### src/rtl/usb_rx_phy_decoder.sv
// usb_rx_phy_decoder: USB receive bit-level stage.
// NRZI decode, SYNC detect, unstuffing, byte assembly, EOP and line errors.

package usb_pkg;

    // Sampled bus state as delivered by the line sampler
    typedef enum logic [1:0] {
        LS_SE0 = 2'b00,
        LS_J   = 2'b01,
        LS_K   = 2'b10,
        LS_SE1 = 2'b11
    } usb_line_state_t;

    localparam int         USB_STUFF_BITS_N = 6;
    localparam logic [7:0] USB_SYNC_VAL     = 8'h80;

    localparam logic [1:0] USB_ERR_STUFF = 2'd1;
    localparam logic [1:0] USB_ERR_ALIGN = 2'd2;
    localparam logic [1:0] USB_ERR_SE1   = 2'd3;

endpackage

module usb_rx_phy_decoder
    import usb_pkg::*;
#(
    parameter int         STUFF_BITS_N = USB_STUFF_BITS_N,
    parameter logic [7:0] SYNC_VAL     = USB_SYNC_VAL
) (
    input  logic       clk,
    input  logic       rst_n,
    input  logic [1:0] line_state,
    input  logic       bit_stb,
    output logic       rx_active,
    output logic [7:0] rx_data,
    output logic       rx_valid,
    output logic       rx_eop,
    output logic       rx_err,
    output logic [1:0] rx_err_code
);

    typedef enum logic [2:0] {
        S_IDLE,
        S_SYNC,
        S_DATA,
        S_EOP,
        S_ERR
    } state_t;

    localparam logic [3:0] STUFF_N = 4'(STUFF_BITS_N);

    state_t          state;
    usb_line_state_t ls;
    usb_line_state_t prev_ls;
    logic [7:0]      sync_sr;
    logic [7:0]      data_sr;
    logic [2:0]      bit_cnt;
    logic [2:0]      byte_cnt;
    logic [3:0]      ones_cnt;
    logic [1:0]      se0_cnt;
    logic            seen_se0;

    logic            is_jk;
    logic            dec_bit;
    logic [7:0]      sync_nxt;
    logic [7:0]      data_nxt;

    assign ls       = usb_line_state_t'(line_state);
    assign is_jk    = (ls == LS_J) || (ls == LS_K);
    assign dec_bit  = (ls == prev_ls);
    assign sync_nxt = {dec_bit, sync_sr[7:1]};
    assign data_nxt = {dec_bit, data_sr[7:1]};

    // Receive FSM: advances one bit per strobe, pulses cleared every clk
    always_ff @(posedge clk) begin
        if (!rst_n) begin
            state       <= S_IDLE;
            prev_ls     <= LS_J;
            sync_sr     <= 8'h00;
            data_sr     <= 8'h00;
            bit_cnt     <= 3'd0;
            byte_cnt    <= 3'd0;
            ones_cnt    <= 4'd0;
            se0_cnt     <= 2'd0;
            seen_se0    <= 1'b0;
            rx_active   <= 1'b0;
            rx_data     <= 8'h00;
            rx_valid    <= 1'b0;
            rx_eop      <= 1'b0;
            rx_err      <= 1'b0;
            rx_err_code <= 2'd0;
        end else begin
            rx_valid <= 1'b0;
            rx_eop   <= 1'b0;
            rx_err   <= 1'b0;
            if (bit_stb) begin
                if (is_jk) begin
                    prev_ls <= ls;
                end
                unique case (state)
                    S_IDLE: begin
                        // A K out of idle is the first SYNC transition
                        if (ls == LS_K) begin
                            state   <= S_SYNC;
                            sync_sr <= 8'h00;
                            bit_cnt <= 3'd1;
                        end
                    end
                    S_SYNC: begin
                        unique case (ls)
                            LS_SE0: state <= S_IDLE;
                            LS_SE1: begin
                                state       <= S_ERR;
                                seen_se0    <= 1'b0;
                                rx_err      <= 1'b1;
                                rx_err_code <= USB_ERR_SE1;
                            end
                            LS_J, LS_K: begin
                                sync_sr <= sync_nxt;
                                bit_cnt <= bit_cnt + 3'd1;
                                if (bit_cnt == 3'd7) begin
                                    if (sync_nxt == SYNC_VAL) begin
                                        state     <= S_DATA;
                                        rx_active <= 1'b1;
                                        ones_cnt  <= 4'd1;
                                        byte_cnt  <= 3'd0;
                                    end else begin
                                        state <= S_IDLE;
                                    end
                                end
                            end
                        endcase
                    end
                    S_DATA: begin
                        unique case (ls)
                            LS_SE0: begin
                                if (byte_cnt == 3'd0) begin
                                    state   <= S_EOP;
                                    se0_cnt <= 2'd1;
                                end else begin
                                    state       <= S_ERR;
                                    seen_se0    <= 1'b1;
                                    rx_active   <= 1'b0;
                                    rx_err      <= 1'b1;
                                    rx_err_code <= USB_ERR_ALIGN;
                                end
                            end
                            LS_SE1: begin
                                state       <= S_ERR;
                                seen_se0    <= 1'b0;
                                rx_active   <= 1'b0;
                                rx_err      <= 1'b1;
                                rx_err_code <= USB_ERR_SE1;
                            end
                            LS_J, LS_K: begin
                                if (ones_cnt == STUFF_N) begin
                                    if (dec_bit) begin
                                        state       <= S_ERR;
                                        seen_se0    <= 1'b0;
                                        rx_active   <= 1'b0;
                                        rx_err      <= 1'b1;
                                        rx_err_code <= USB_ERR_STUFF;
                                    end else begin
                                        ones_cnt <= 4'd0;
                                    end
                                end else begin
                                    ones_cnt <= dec_bit ? ones_cnt + 4'd1 : 4'd0;
                                    data_sr  <= data_nxt;
                                    byte_cnt <= byte_cnt + 3'd1;
                                    if (byte_cnt == 3'd7) begin
                                        rx_data  <= data_nxt;
                                        rx_valid <= 1'b1;
                                    end
                                end
                            end
                        endcase
                    end
                    S_EOP: begin
                        unique case (ls)
                            LS_SE0: begin
                                if (se0_cnt != 2'd3) begin
                                    se0_cnt <= se0_cnt + 2'd1;
                                end
                            end
                            LS_J: begin
                                state     <= S_IDLE;
                                prev_ls   <= LS_J;
                                rx_active <= 1'b0;
                                rx_eop    <= 1'b1;
                            end
                            LS_K, LS_SE1: begin
                                state       <= S_ERR;
                                seen_se0    <= 1'b0;
                                rx_active   <= 1'b0;
                                rx_err      <= 1'b1;
                                rx_err_code <= USB_ERR_SE1;
                            end
                        endcase
                    end
                    S_ERR: begin
                        // Recover only after an SE0 directly followed by J
                        unique case (ls)
                            LS_SE0: seen_se0 <= 1'b1;
                            LS_J: begin
                                if (seen_se0) begin
                                    state   <= S_IDLE;
                                    prev_ls <= LS_J;
                                end
                            end
                            LS_K, LS_SE1: seen_se0 <= 1'b0;
                        endcase
                    end
                    default: state <= S_IDLE;
                endcase
            end
        end
    end

endmodule

### config.mk
export PLATFORM = ihp-sg13g2
export DESIGN_NAME = usb_rx_phy_decoder
export DESIGN_NICKNAME = d
export VERILOG_FILES = /design/src/rtl/usb_rx_phy_decoder.sv
export SDC_FILE = /design/constraint.sdc
export NUM_CORES = 1
export LEC_CHECK = 0
export BUFFER_PORTS_ARGS = -buffer_cell sg13g2_buf_2
export CAP_MARGIN = 25
export CORE_MARGIN = 30
export CORE_UTILIZATION = 40
export CTS_CLUSTER_SIZE = 6
export DETAILED_ROUTE_END_ITERATION = 8
export SLEW_MARGIN = 10
export SYNTH_ARGS = -nofsm -noshare
export SYNTH_HDL_FRONTEND = slang
export SYNTH_SLANG_ARGS = --single-unit
export TNS_END_PERCENT = 10
### constraint.sdc
create_clock -name clk -period 1.82 [get_ports clk]
set_input_delay 0.182 -clock clk [delete_from_list [all_inputs] [get_ports clk]]
set_output_delay 0.182 -clock clk [all_outputs]
set_load 0.02 [all_outputs]
# Yosys cells after proc, flatten, opt, wreduce, memory -nomap -nowiden

Index checks and enable logic that the tools add are counted.

Logic and storage cells: 142
Output and inout port bits: 14
Register bits: 46
Input port bits: 5

Reduce and logical (&&, ||, !) cells: 23
Bitwise gates (word level): 5
Equal/unequal tests: 30
Multiplexer cells: 67
Add/subtract/negate cells: 3

Operators by type and width:

| operator                                            | number |
|---|---|
| 2-to-1 mux 3 bit                                    | 13 |
| 2-to-1 mux 4 bit                                    | 7 |
| inequality test 2 bit, second input constant        | 11 |
| inequality test 3 bit, second input constant        | 7 |
| AND reduction 7 bit                                 | 3 |
| 2-to-1 mux 2 bit                                    | 10 |
| one-hot mux 3 bit (2 select lines)                  | 3 |
| one-hot mux 3 bit (3 select lines)                  | 2 |
| 2-to-1 mux 1 bit                                    | 17 |
| 2-to-1 mux 8 bit                                    | 2 |
| one-hot mux 8 bit (2 select lines)                  | 1 |
| AND reduction 8 bit                                 | 2 |
| one-hot mux 1 bit (3 select lines)                  | 5 |
| one-hot mux 3 bit (5 select lines)                  | 1 |
| one-hot mux 2 bit (3 select lines)                  | 2 |
| equality test 3 bit, second input constant          | 3 |
| AND reduction 9 bit                                 | 1 |
| equality test 8 bit, second input constant          | 1 |
| one-hot mux 4 bit (2 select lines)                  | 1 |
| AND reduction 4 bit                                 | 2 |
| adder 3 x 1 -> 3 bit, second input constant         | 2 |
| equality test 3 x 2 -> 1 bit, second input constant | 2 |
| zero test 3 bit                                     | 2 |
| inverter 1 bit                                      | 5 |
| 20 further kinds                                    | 23 |

# Logic depth before layout (Yosys ltp)

Gate-level depths: netlist of the first run.

Word-level depth: 6
Gate-level depth with buffers: 8
Depth with buffers taken out: 5

# Worst setup path before layout of the first run

No wires, ideal clock.

Path kind: reg-to-reg
From: reg sync_sr[4]
To: reg ones_cnt[0]
Arrival: 0.978 ns
Period minus slack after synthesis: 1.100 ns
Path slack: 0.720 ns
Buffers on the path: 0
Library setup time: 0.122 ns
Cell stages (with the launch flop): 6
Data required time: 1.698 ns
Cell sequence: dfrbpq_1 -> or4_1 -> nor4_1 -> a21oi_1 -> nor2_2 -> mux2_1

Word-level cells in the longest chain between the ends: 3

RTL lines:

| item                                   | line | RTL |
|---|---|---|
| start: declaration                     | 54   | `logic [7:0] sync_sr;` |
| start signal: assignment               | 118  | `sync_sr <= sync_nxt;` |
| equality test 8 bit                    | 121  | `if (sync_nxt == SYNC_VAL) begin` |
| inequality test 2 bit (no source line) | -    |  |
| AND reduction 7 bit (no source line)   | -    |  |
| end signal: assignment                 | 166  | `ones_cnt <= dec_bit ? ones_cnt + 4'd1 : 4'd0;` |
| end: declaration                       | 58   | `logic [3:0] ones_cnt;` |

No other way between the ends.
A chain may end at the register's enable or synchronous reset.

# Final worst setup path of the first run

From: reg state[1]
To: reg rx_data[6]

Word-level cells in the longest chain between the ends: 2

RTL lines:

| item                                 | line | RTL |
|---|---|---|
| start: declaration                   | 51   | `state_t state;` |
| start signal: assignment             | 76   | `state <= S_IDLE;` |
| start signal: assignment             | 103  | `state <= S_SYNC;` |
| start signal: assignment             | 110  | `LS_SE0: state <= S_IDLE;` |
| equality test 3 x 2 -> 1 bit         | 99   | `unique case (state)` |
| AND reduction 5 bit (no source line) | -    |  |
| end signal: assignment               | 170  | `rx_data <= data_nxt;` |
| end: declaration                     | 34   | `output logic [7:0] rx_data,` |

No other way between the ends.

==> results of run 1 <==
==> cell usage after synthesis (all sizes together) <==
cell type	instances	area [sq um]
o21ai	21	191
tiehi	1	7.26
and4	1	14.5
nor3	7	63.5
nand4	4	43.5
a21oi	30	272
nor2b	3	27.2
inv	12	65.3
nor2	19	142
mux2	4	72.6
nand2b	6	59.9
and2	13	118
nand3b	2	25.4
a221oi	8	116
buf	17	194
xnor2	3	43.5
a21o	3	38.1
xor2	2	29.0
dfrbpq	44	2160
nand2	41	305
or4	3	43.5
nand3	28	254
nor4	8	87.1
a22oi	3	32.5
or2	5	45.4
==> worst reg2reg max path, stage by stage, from the launching register on <==
cell and delay (ns):
dfrbpq_1 0.26, nand3b_1 0.17, nor3_1 0.23, nand4_1 0.32, buf_1 0.18, nand3_1 0.07
o21ai_1 0.05
==> state kept, by name, summed over array words and instances, names as in the netlist <==
| name | count |
|---|---|
| ones_cnt | 4 |
| data_sr | 7 |
| sync_sr | 7 |
| rx_valid | 1 |
| byte_cnt | 3 |
| bit_cnt | 3 |
| prev_ls | 2 |
| rx_err | 1 |
| rx_data | 8 |
| seen_se0 | 1 |
| rx_err_code | 2 |
| state | 3 |
| rx_active | 1 |
| rx_eop | 1 |
==> power groups by stage <==
stage,sequential (mW),combinational (mW),clock (mW)
after global routing,1.34,0.187,0.456
after detailed placement,1.35,0.166,0
after global placement,1.35,0.165,0
after floorplan,1.35,0.129,0
after CTS,1.34,0.166,0.417
final,1.34,0.168,0.401
==> how the worst min path moves through the flow <==
stage | start | endpoint | depth (start not counted)
2_1_floorplan | data_sr[1] | rx_data[0] | 2
6_report | rst_n | prev_ls[0] | 2
3_3_place_gp | rx_data[1] | rx_data[1] | 2
5_1_grt | rst_n | prev_ls[0] | 2
4_1_cts | rst_n | prev_ls[0] | 2
3_5_place_dp | rx_data[1] | rx_data[1] | 2
==> cell usage in the layout (no fill, tap or decap) <==
master / Yosys / routed
and2_1: 13 / 13
xor2_1: 2 / 2
buf_2: 4 / 18
nor3_1: 7 / 7
buf_4: 2 / 9
a221oi_1: 8 / 8
nand2b_2: 1 / 1
mux2_1: 4 / 4
xnor2_1: 3 / 3
nor4_1: 8 / 8
nand2b_1: 5 / 5
tiehi: 1 / 44
or2_1: 5 / 5
nor2b_1: 3 / 3
nand2_2: 2 / 2
nand3_1: 28 / 28
inv_1: 12 / 16
nand2_1: 39 / 39
a22oi_1: 3 / 3
nor2_1: 18 / 18
or4_1: 3 / 3
a21oi_1: 30 / 30
nand3b_1: 2 / 2
buf_1: 8 / 19
dfrbpq_1: 44 / 44
nand4_1: 4 / 4
o21ai_1: 21 / 21
a21o_1: 3 / 3
and4_1: 1 / 1
nor2_2: 1 / 1
==> through the flow <==
stage                     std cells  hold slack, ns
after CTS                       364           0.134
after detailed placement        351           0.281
after global routing            364           0.125
final                           364           0.135
after global placement          351           0.277
after floorplan                 331           0.272
==> layout make-up <==
| cell class | count | area [sq um] | area share |
|---|---|---|---|
| Clock inverter | 4 | 21.8 | 0.00434 |
| Multi-Input combinational cell | 214 | 2020 | 0.403 |
| Clock buffer | 9 | 131 | 0.0260 |
| Sequential cell | 44 | 2160 | 0.430 |
| Tie cell | 44 | 319 | 0.0637 |
| Timing Repair Buffer | 37 | 301 | 0.0600 |
| Inverter | 12 | 65.3 | 0.0130 |
==> metal layers <==
metal   wire (um)  vias to the layer above
Metal2       4010                      944
Metal1          -                     1144
Metal4        191                        0
Metal3       3420                       50
Metal5          0                        -
==> cells by family (layout without fill, tap and decap cells) <==
group                  count (synthesis)  count (layout)
other                                  1              44
AND/OR/NAND/NOR                      140             140
buffers and inverters                 29              62
AO/OA/AOI/OAI                         65              65
flip-flops                            44              44
XOR/XNOR                               5               5
multiplexers                           4               4
==> impl_metrics.toml, run 1 <==
[cts]
cts_setup_buffers = 0
cts_tree = "done"
cts_buffers = 9
cts_max_level = 3
cts_root_buffer = "buf_4"
cts_buffer_depth = 2
holdBufCountCts = 0
clkTransAtPathRegs_ns = 0.05
ctsResizeCount = 0
clk_latency_ns = 0.23
cts_sinks = 44

[timing]
drv_fanout = 0
worst_slack_ns = 0.403
hold_viol = 0
post-route-period-util = 0.778
timing.fmax_mhz = 706
max_slew_margin = 0.872
slew_viol_final = 0
finClkSkew_ns = 0.00871
worstMarginPinSlew_ns = 0.322
fin_setup_tns_ns = 0
rsz0062_at_grt = "false"
period_needed_ns = 1.42
finalSetupViolCount = 0

[power]
p_sw_frac = 0.176
power_frac_comb = 0.088
clockPowerShare = 0.210
switching_power_uw = 335
p_leak_nw = 370
ir_drop_mv = 4.49
power_mw = 1.91
p_per_area_nw_per_um2 = 380
p_int_mw = 1.57
seq_power_share = 0.701

[setup_path]
cp_slowest_cell = "nand4_1"
endpoint = "rx_data[6]"
cp.arrival_ns = 1.53
startpoint_type = "flip-flop"
startpoint = "state[1]"
worstSetupEndpointType = "flip-flop"
r2r-start = "state[1]"
reg2reg_depth = 6
cp.required_ns = 1.93
crit_cells = 6
cpPeakStageDelay_ns = 0.32
reg2reg_to = "rx_data[6]"
rrSetupSlack_ns = 0.40
path_buf_inv = 1
crit_chain = "nand3b_1, nor3_1, nand4_1, buf_1, nand3_1, o21ai_1"
path_max_fanout = 6
cp_top_family = "simple AND/OR/NAND/NOR gates"
crit_type = "flip-flop to flip-flop"

[grt]
metal2_usage = 0.0969
grt_max_degree = 9
grt_pass1_vias = 2175
grtUsagemetal3 = 0.0660
gr-max-usage-layer = "Metal2"
antenna_found_initial = 0
gr-total-overflow = 0
grtUsageTotal = 0.0399
grtUsagemetal4 = 0
grt_pass1_wl_mm = 12.3

[die]
io_pins = 19
dieArea_sq_um = 27400
row_count = 27
start_util = 0.414
die_w_um = 165
coreArea_sq_um = 10700
tapCellCount = 0
die_h_um = 165

[status]
status = "finished clean"

[placed_design]
gp_congestion = 0.482
post_dp_cell_area_sq_um = 4860
pre_cts_slack_ns = 0.311
portBuffers = 18
dpl.hpwl_mm = 5.93

[routing]
drt_iter0_drc = 94
wl_per_cell_um = 20.9
ant_nets = 0
drt_first_pass_iters = 4
vias = 2138
route.detailed.drc = 0
viasPerCell = 5.87
routed_wl_mm = 7.62

[yosys]
synthMuxAreaShare = 0.0163
syn-mean-instance-area_sq_um = 15.4
ys_seq_elements = 44
synth_compound_area_frac = 0.146
synthSimpleGateAreaFrac = 0.276
synth_comb_area_leader = "simple AND/OR/NAND/NOR gates"
synth.distinct_cells = 31
syn_area_sq_um = 4450
synth_xor_area_frac = 0.0163
netlist_instances = 288
ys_seq_area_frac = 0.485
yosysWarnings = 1

[final_layout]
fill_cells = 657
n_antenna_cell = 0
fin_area_sq_um = 5020
fin_nets = 367
area_delta_synth_final_pct = 12.9
utilization = 0.468
drive_gt1_frac = 0.0852

[worst_hold_path]
min-delay-path-class = "input pin to flip-flop"

[job]
max_cap_violations = 0
No activity file was read; power rests on OpenSTA's default activity.
==> inputs of run 2 (changes only) <==
--- a/config.mk
+++ b/config.mk
@@ -5,6 +5,7 @@
 export SDC_FILE = /design/constraint.sdc
 export NUM_CORES = 1
 export LEC_CHECK = 0
+export ABC_AREA = 1
 export BUFFER_PORTS_ARGS = -buffer_cell sg13g2_buf_2
 export CAP_MARGIN = 25
 export CORE_MARGIN = 30
==> constraint.sdc (replaced) <==
create_clock -name clk -period 1.34 [get_ports clk]
set_input_delay 0.134 -clock clk [delete_from_list [all_inputs] [get_ports clk]]
set_output_delay 0.134 -clock clk [all_outputs]
set_load 0.02 [all_outputs]
==> run 2 against run 1 <==
Setup slack got worse by 0.33 ns. Hold slack got worse by 0.041 ns. Synthesized area fell by 2.4%. Highest routed layer unchanged. Fmax rose by 12%. Global-route usage fell by 0.060 points. Die area fell by 1.6%. Critical path depth rose by 2. Largest power group unchanged. Sequential share of layout area fell by 0.87 points.
==> impl_metrics.toml, run 2 <==
[status]
status = "finished clean"

[timing]
hold_viol = 0
finClkSkew_ns = 0.00879
period_needed_ns = 1.27
rsz0062_at_grt = "true"
post-route-period-util = 0.947
slew_viol_final = 0
timing.fmax_mhz = 788
worst_slack_ns = 0.0714
finalSetupViolCount = 0
hold_slack_ns = 0.0935
worstMarginPinSlew_ns = 0.265
max_slew_margin = 0.894
fin_setup_tns_ns = 0
drv_fanout = 0

[cts]
cts_buffer_depth = 2
cts_buffers = 9
cts_sinks = 44
cts_tree = "done"
cts_max_level = 3
clkTransAtPathRegs_ns = 0.05
clk_latency_ns = 0.24
cts_root_buffer = "buf_4"

[yosys]
synth.distinct_cells = 25
ys_seq_elements = 44
syn_area_sq_um = 4340
synth-main-ff-cell = "dfrbpq_1"
synth_top_cell_by_area = "dfrbpq_1"
syn-mean-instance-area_sq_um = 14.2
yosysMostFrequentCell = "nand2_1"
ys_seq_area_frac = 0.497
synthTopCellsByCount = "53 x nand2_1, 44 x dfrbpq_1, 39 x a21oi_1"
yosysWarnings = 1
synth_top_cell_area_share = 0.497
ys_top_cells_by_area = "dfrbpq_1 50%, nand2_1 8.9%, a21oi_1 8.2%"
netlist_instances = 306

[power]
power_frac_comb = 0.085
p_per_area_nw_per_um2 = 504
p_int_mw = 2.13
p_leak_nw = 354
switching_power_uw = 454
p_sw_frac = 0.175
seq_power_share = 0.703
clockPowerShare = 0.213
ir_drop_mv = 7.71

[setup_path]
crit_chain = "inv_1, nor2_2, nand2_1, a21oi_2, nand4_1, nand2b_1, nand2_1, nor2_1"
path_max_fanout = 6
cpPeakStageDelay_ns = 0.24
cp.arrival_ns = 1.38
crit_type = "flip-flop to flip-flop"
worstSetupEndpointType = "flip-flop"
crit_path_frequent_cell = "nand2_1"
startpoint_type = "flip-flop"
cp.required_ns = 1.45
cp_slowest_cell = "nand4_1"

[worst_hold_path]
min-delay-path-class = "input pin to flip-flop"

[die]
io_pins = 19
start_util = 0.410
coreArea_sq_um = 10600
row_count = 27
tapCellCount = 0
dieArea_sq_um = 26900
die_w_um = 164
die_h_um = 164

[grt]
grt_pass1_wl_mm = 11.9
antenna_found_initial = 0
grtUsageTotal = 0.0393
grt_pass1_vias = 2065
gr-total-overflow = 0
grt_max_degree = 9

[routing]
ant_nets = 0
viasPerCell = 5.24
vias = 2092
routed_wl_mm = 7.30
drt_iter0_drc = 75
drt_first_pass_iters = 4
wl_per_cell_um = 18.3
route.detailed.drc = 0

[placed_design]
placed_cells = 381
post_dp_cell_area_sq_um = 4910
pre_cts_slack_ns = 0.00757
portBuffers = 18
gp_congestion = 0.462
dpl.hpwl_mm = 5.76

[final_layout]
top_regs = "rx_data: 8 flops, data_sr: 7 flops, sync_sr: 7 flops"
drive_gt1_frac = 0.123
n_antenna_cell = 0
most-common-layout-cells = "53 x nand2_1, 44 x tiehi, 42 x dfrbpq_1"
area_delta_synth_final_pct = 18.3
layout_commonest_cell = "nand2_1"
fin_area_sq_um = 5130
largest_register = "rx_data"
fill_cells = 650
fin_nets = 402
multi_input_area_sq_um = 1910
fin_cells = 399
register_area_sq_um = 2160
largest_register_ff_count = 8

[job]
max_cap_violations = 0
[run 2: cells by family (layout without fill, tap and decap cells)]
kind of cell / Yosys count / after routing / share of synthesized area
and+or+nand+nor: 154 / 154 / 0.294
AOI/OAI and AO/OA: 60 / 60 / 0.129
DFF: 44 / 44 / 0.497
buffers and inverters: 43 / 93 / 0.0653
xor gates and xnor gates: 4 / 4 / 0.0134
other: 1 / 44 / 0.00167
[run 2: path summary, 6_finish.rpt]
kind | slack, ns | depth (start not counted) | startpoint | to
worst max-delay path | 0.07 | 8 | state[0] | byte_cnt[1]
worst min-delay path | 0.09 | 3 | rst_n | byte_cnt[1]
worst max register to register | 0.07 | 8 | state[0] | byte_cnt[1]
worst min register to register | 0.29 | 2 | rx_data[6] | rx_data[6]
[run 2: through the flow]
stage | util | power [mW]
finish | 0.485 | 2.59
global route | 0.485 | 2.69
global placement | 0.464 | 2.05
CTS | 0.478 | 2.60
detailed placement | 0.464 | 2.05
floorplan | - | 1.99
[run 2: layer usage]
| layer | routed length [um] | share of wire | GRT usage | vias to the layer above |
|---|---|---|---|---|
| Metal1 | - | - | - | 1178 |
| Metal2 | 4020 | 0.55 | 0.101 | 888 |
| Metal3 | 3120 | 0.43 | 0.0607 | 26 |
| Metal4 | 154 | 0.021 | 0 | 0 |
| Metal5 | 0 | 0 | 0 | - |
[run 2: worst max-delay path: cells and delay by family (launching register included)]
family	cells	cell delay (ns)
simple gates	6	0.68
flops	1	0.23
buf+inv	1	0.11
compound gates	1	0.15
[run 2: power groups by stage]
stage / Clock [mW] / Combinational, mW / Sequential [mW]
after floorplan: 0 / 0.147 / 1.84
after global placement: 0 / 0.211 / 1.84
after detailed placement: 0 / 0.213 / 1.84
after CTS: 0.574 / 0.214 / 1.82
after global routing: 0.628 / 0.249 / 1.82
final: 0.550 / 0.219 / 1.82
[run 2: timing repair]
item / in CTS / in global routing
pin swaps: 0 / 3
gates cloned: 0 / 0
gates resized for setup: 1 / 6
endpoints found under the setup margin: 1 / 31
setup buffers: 0 / 5
hold buffers: 0 / 0
endpoints found under the hold margin: 0 / 0
[run 2: final cells by class]
type / count / share of cell area
sequential: 44 / 0.421
tie: 44 / 0.0623
clock inverter: 4 / 0.00424
inverter: 35 / 0.0407
clock buffer: 9 / 0.0255
multi-input combinational: 218 / 0.371
timing repair buffer: 45 / 0.0750
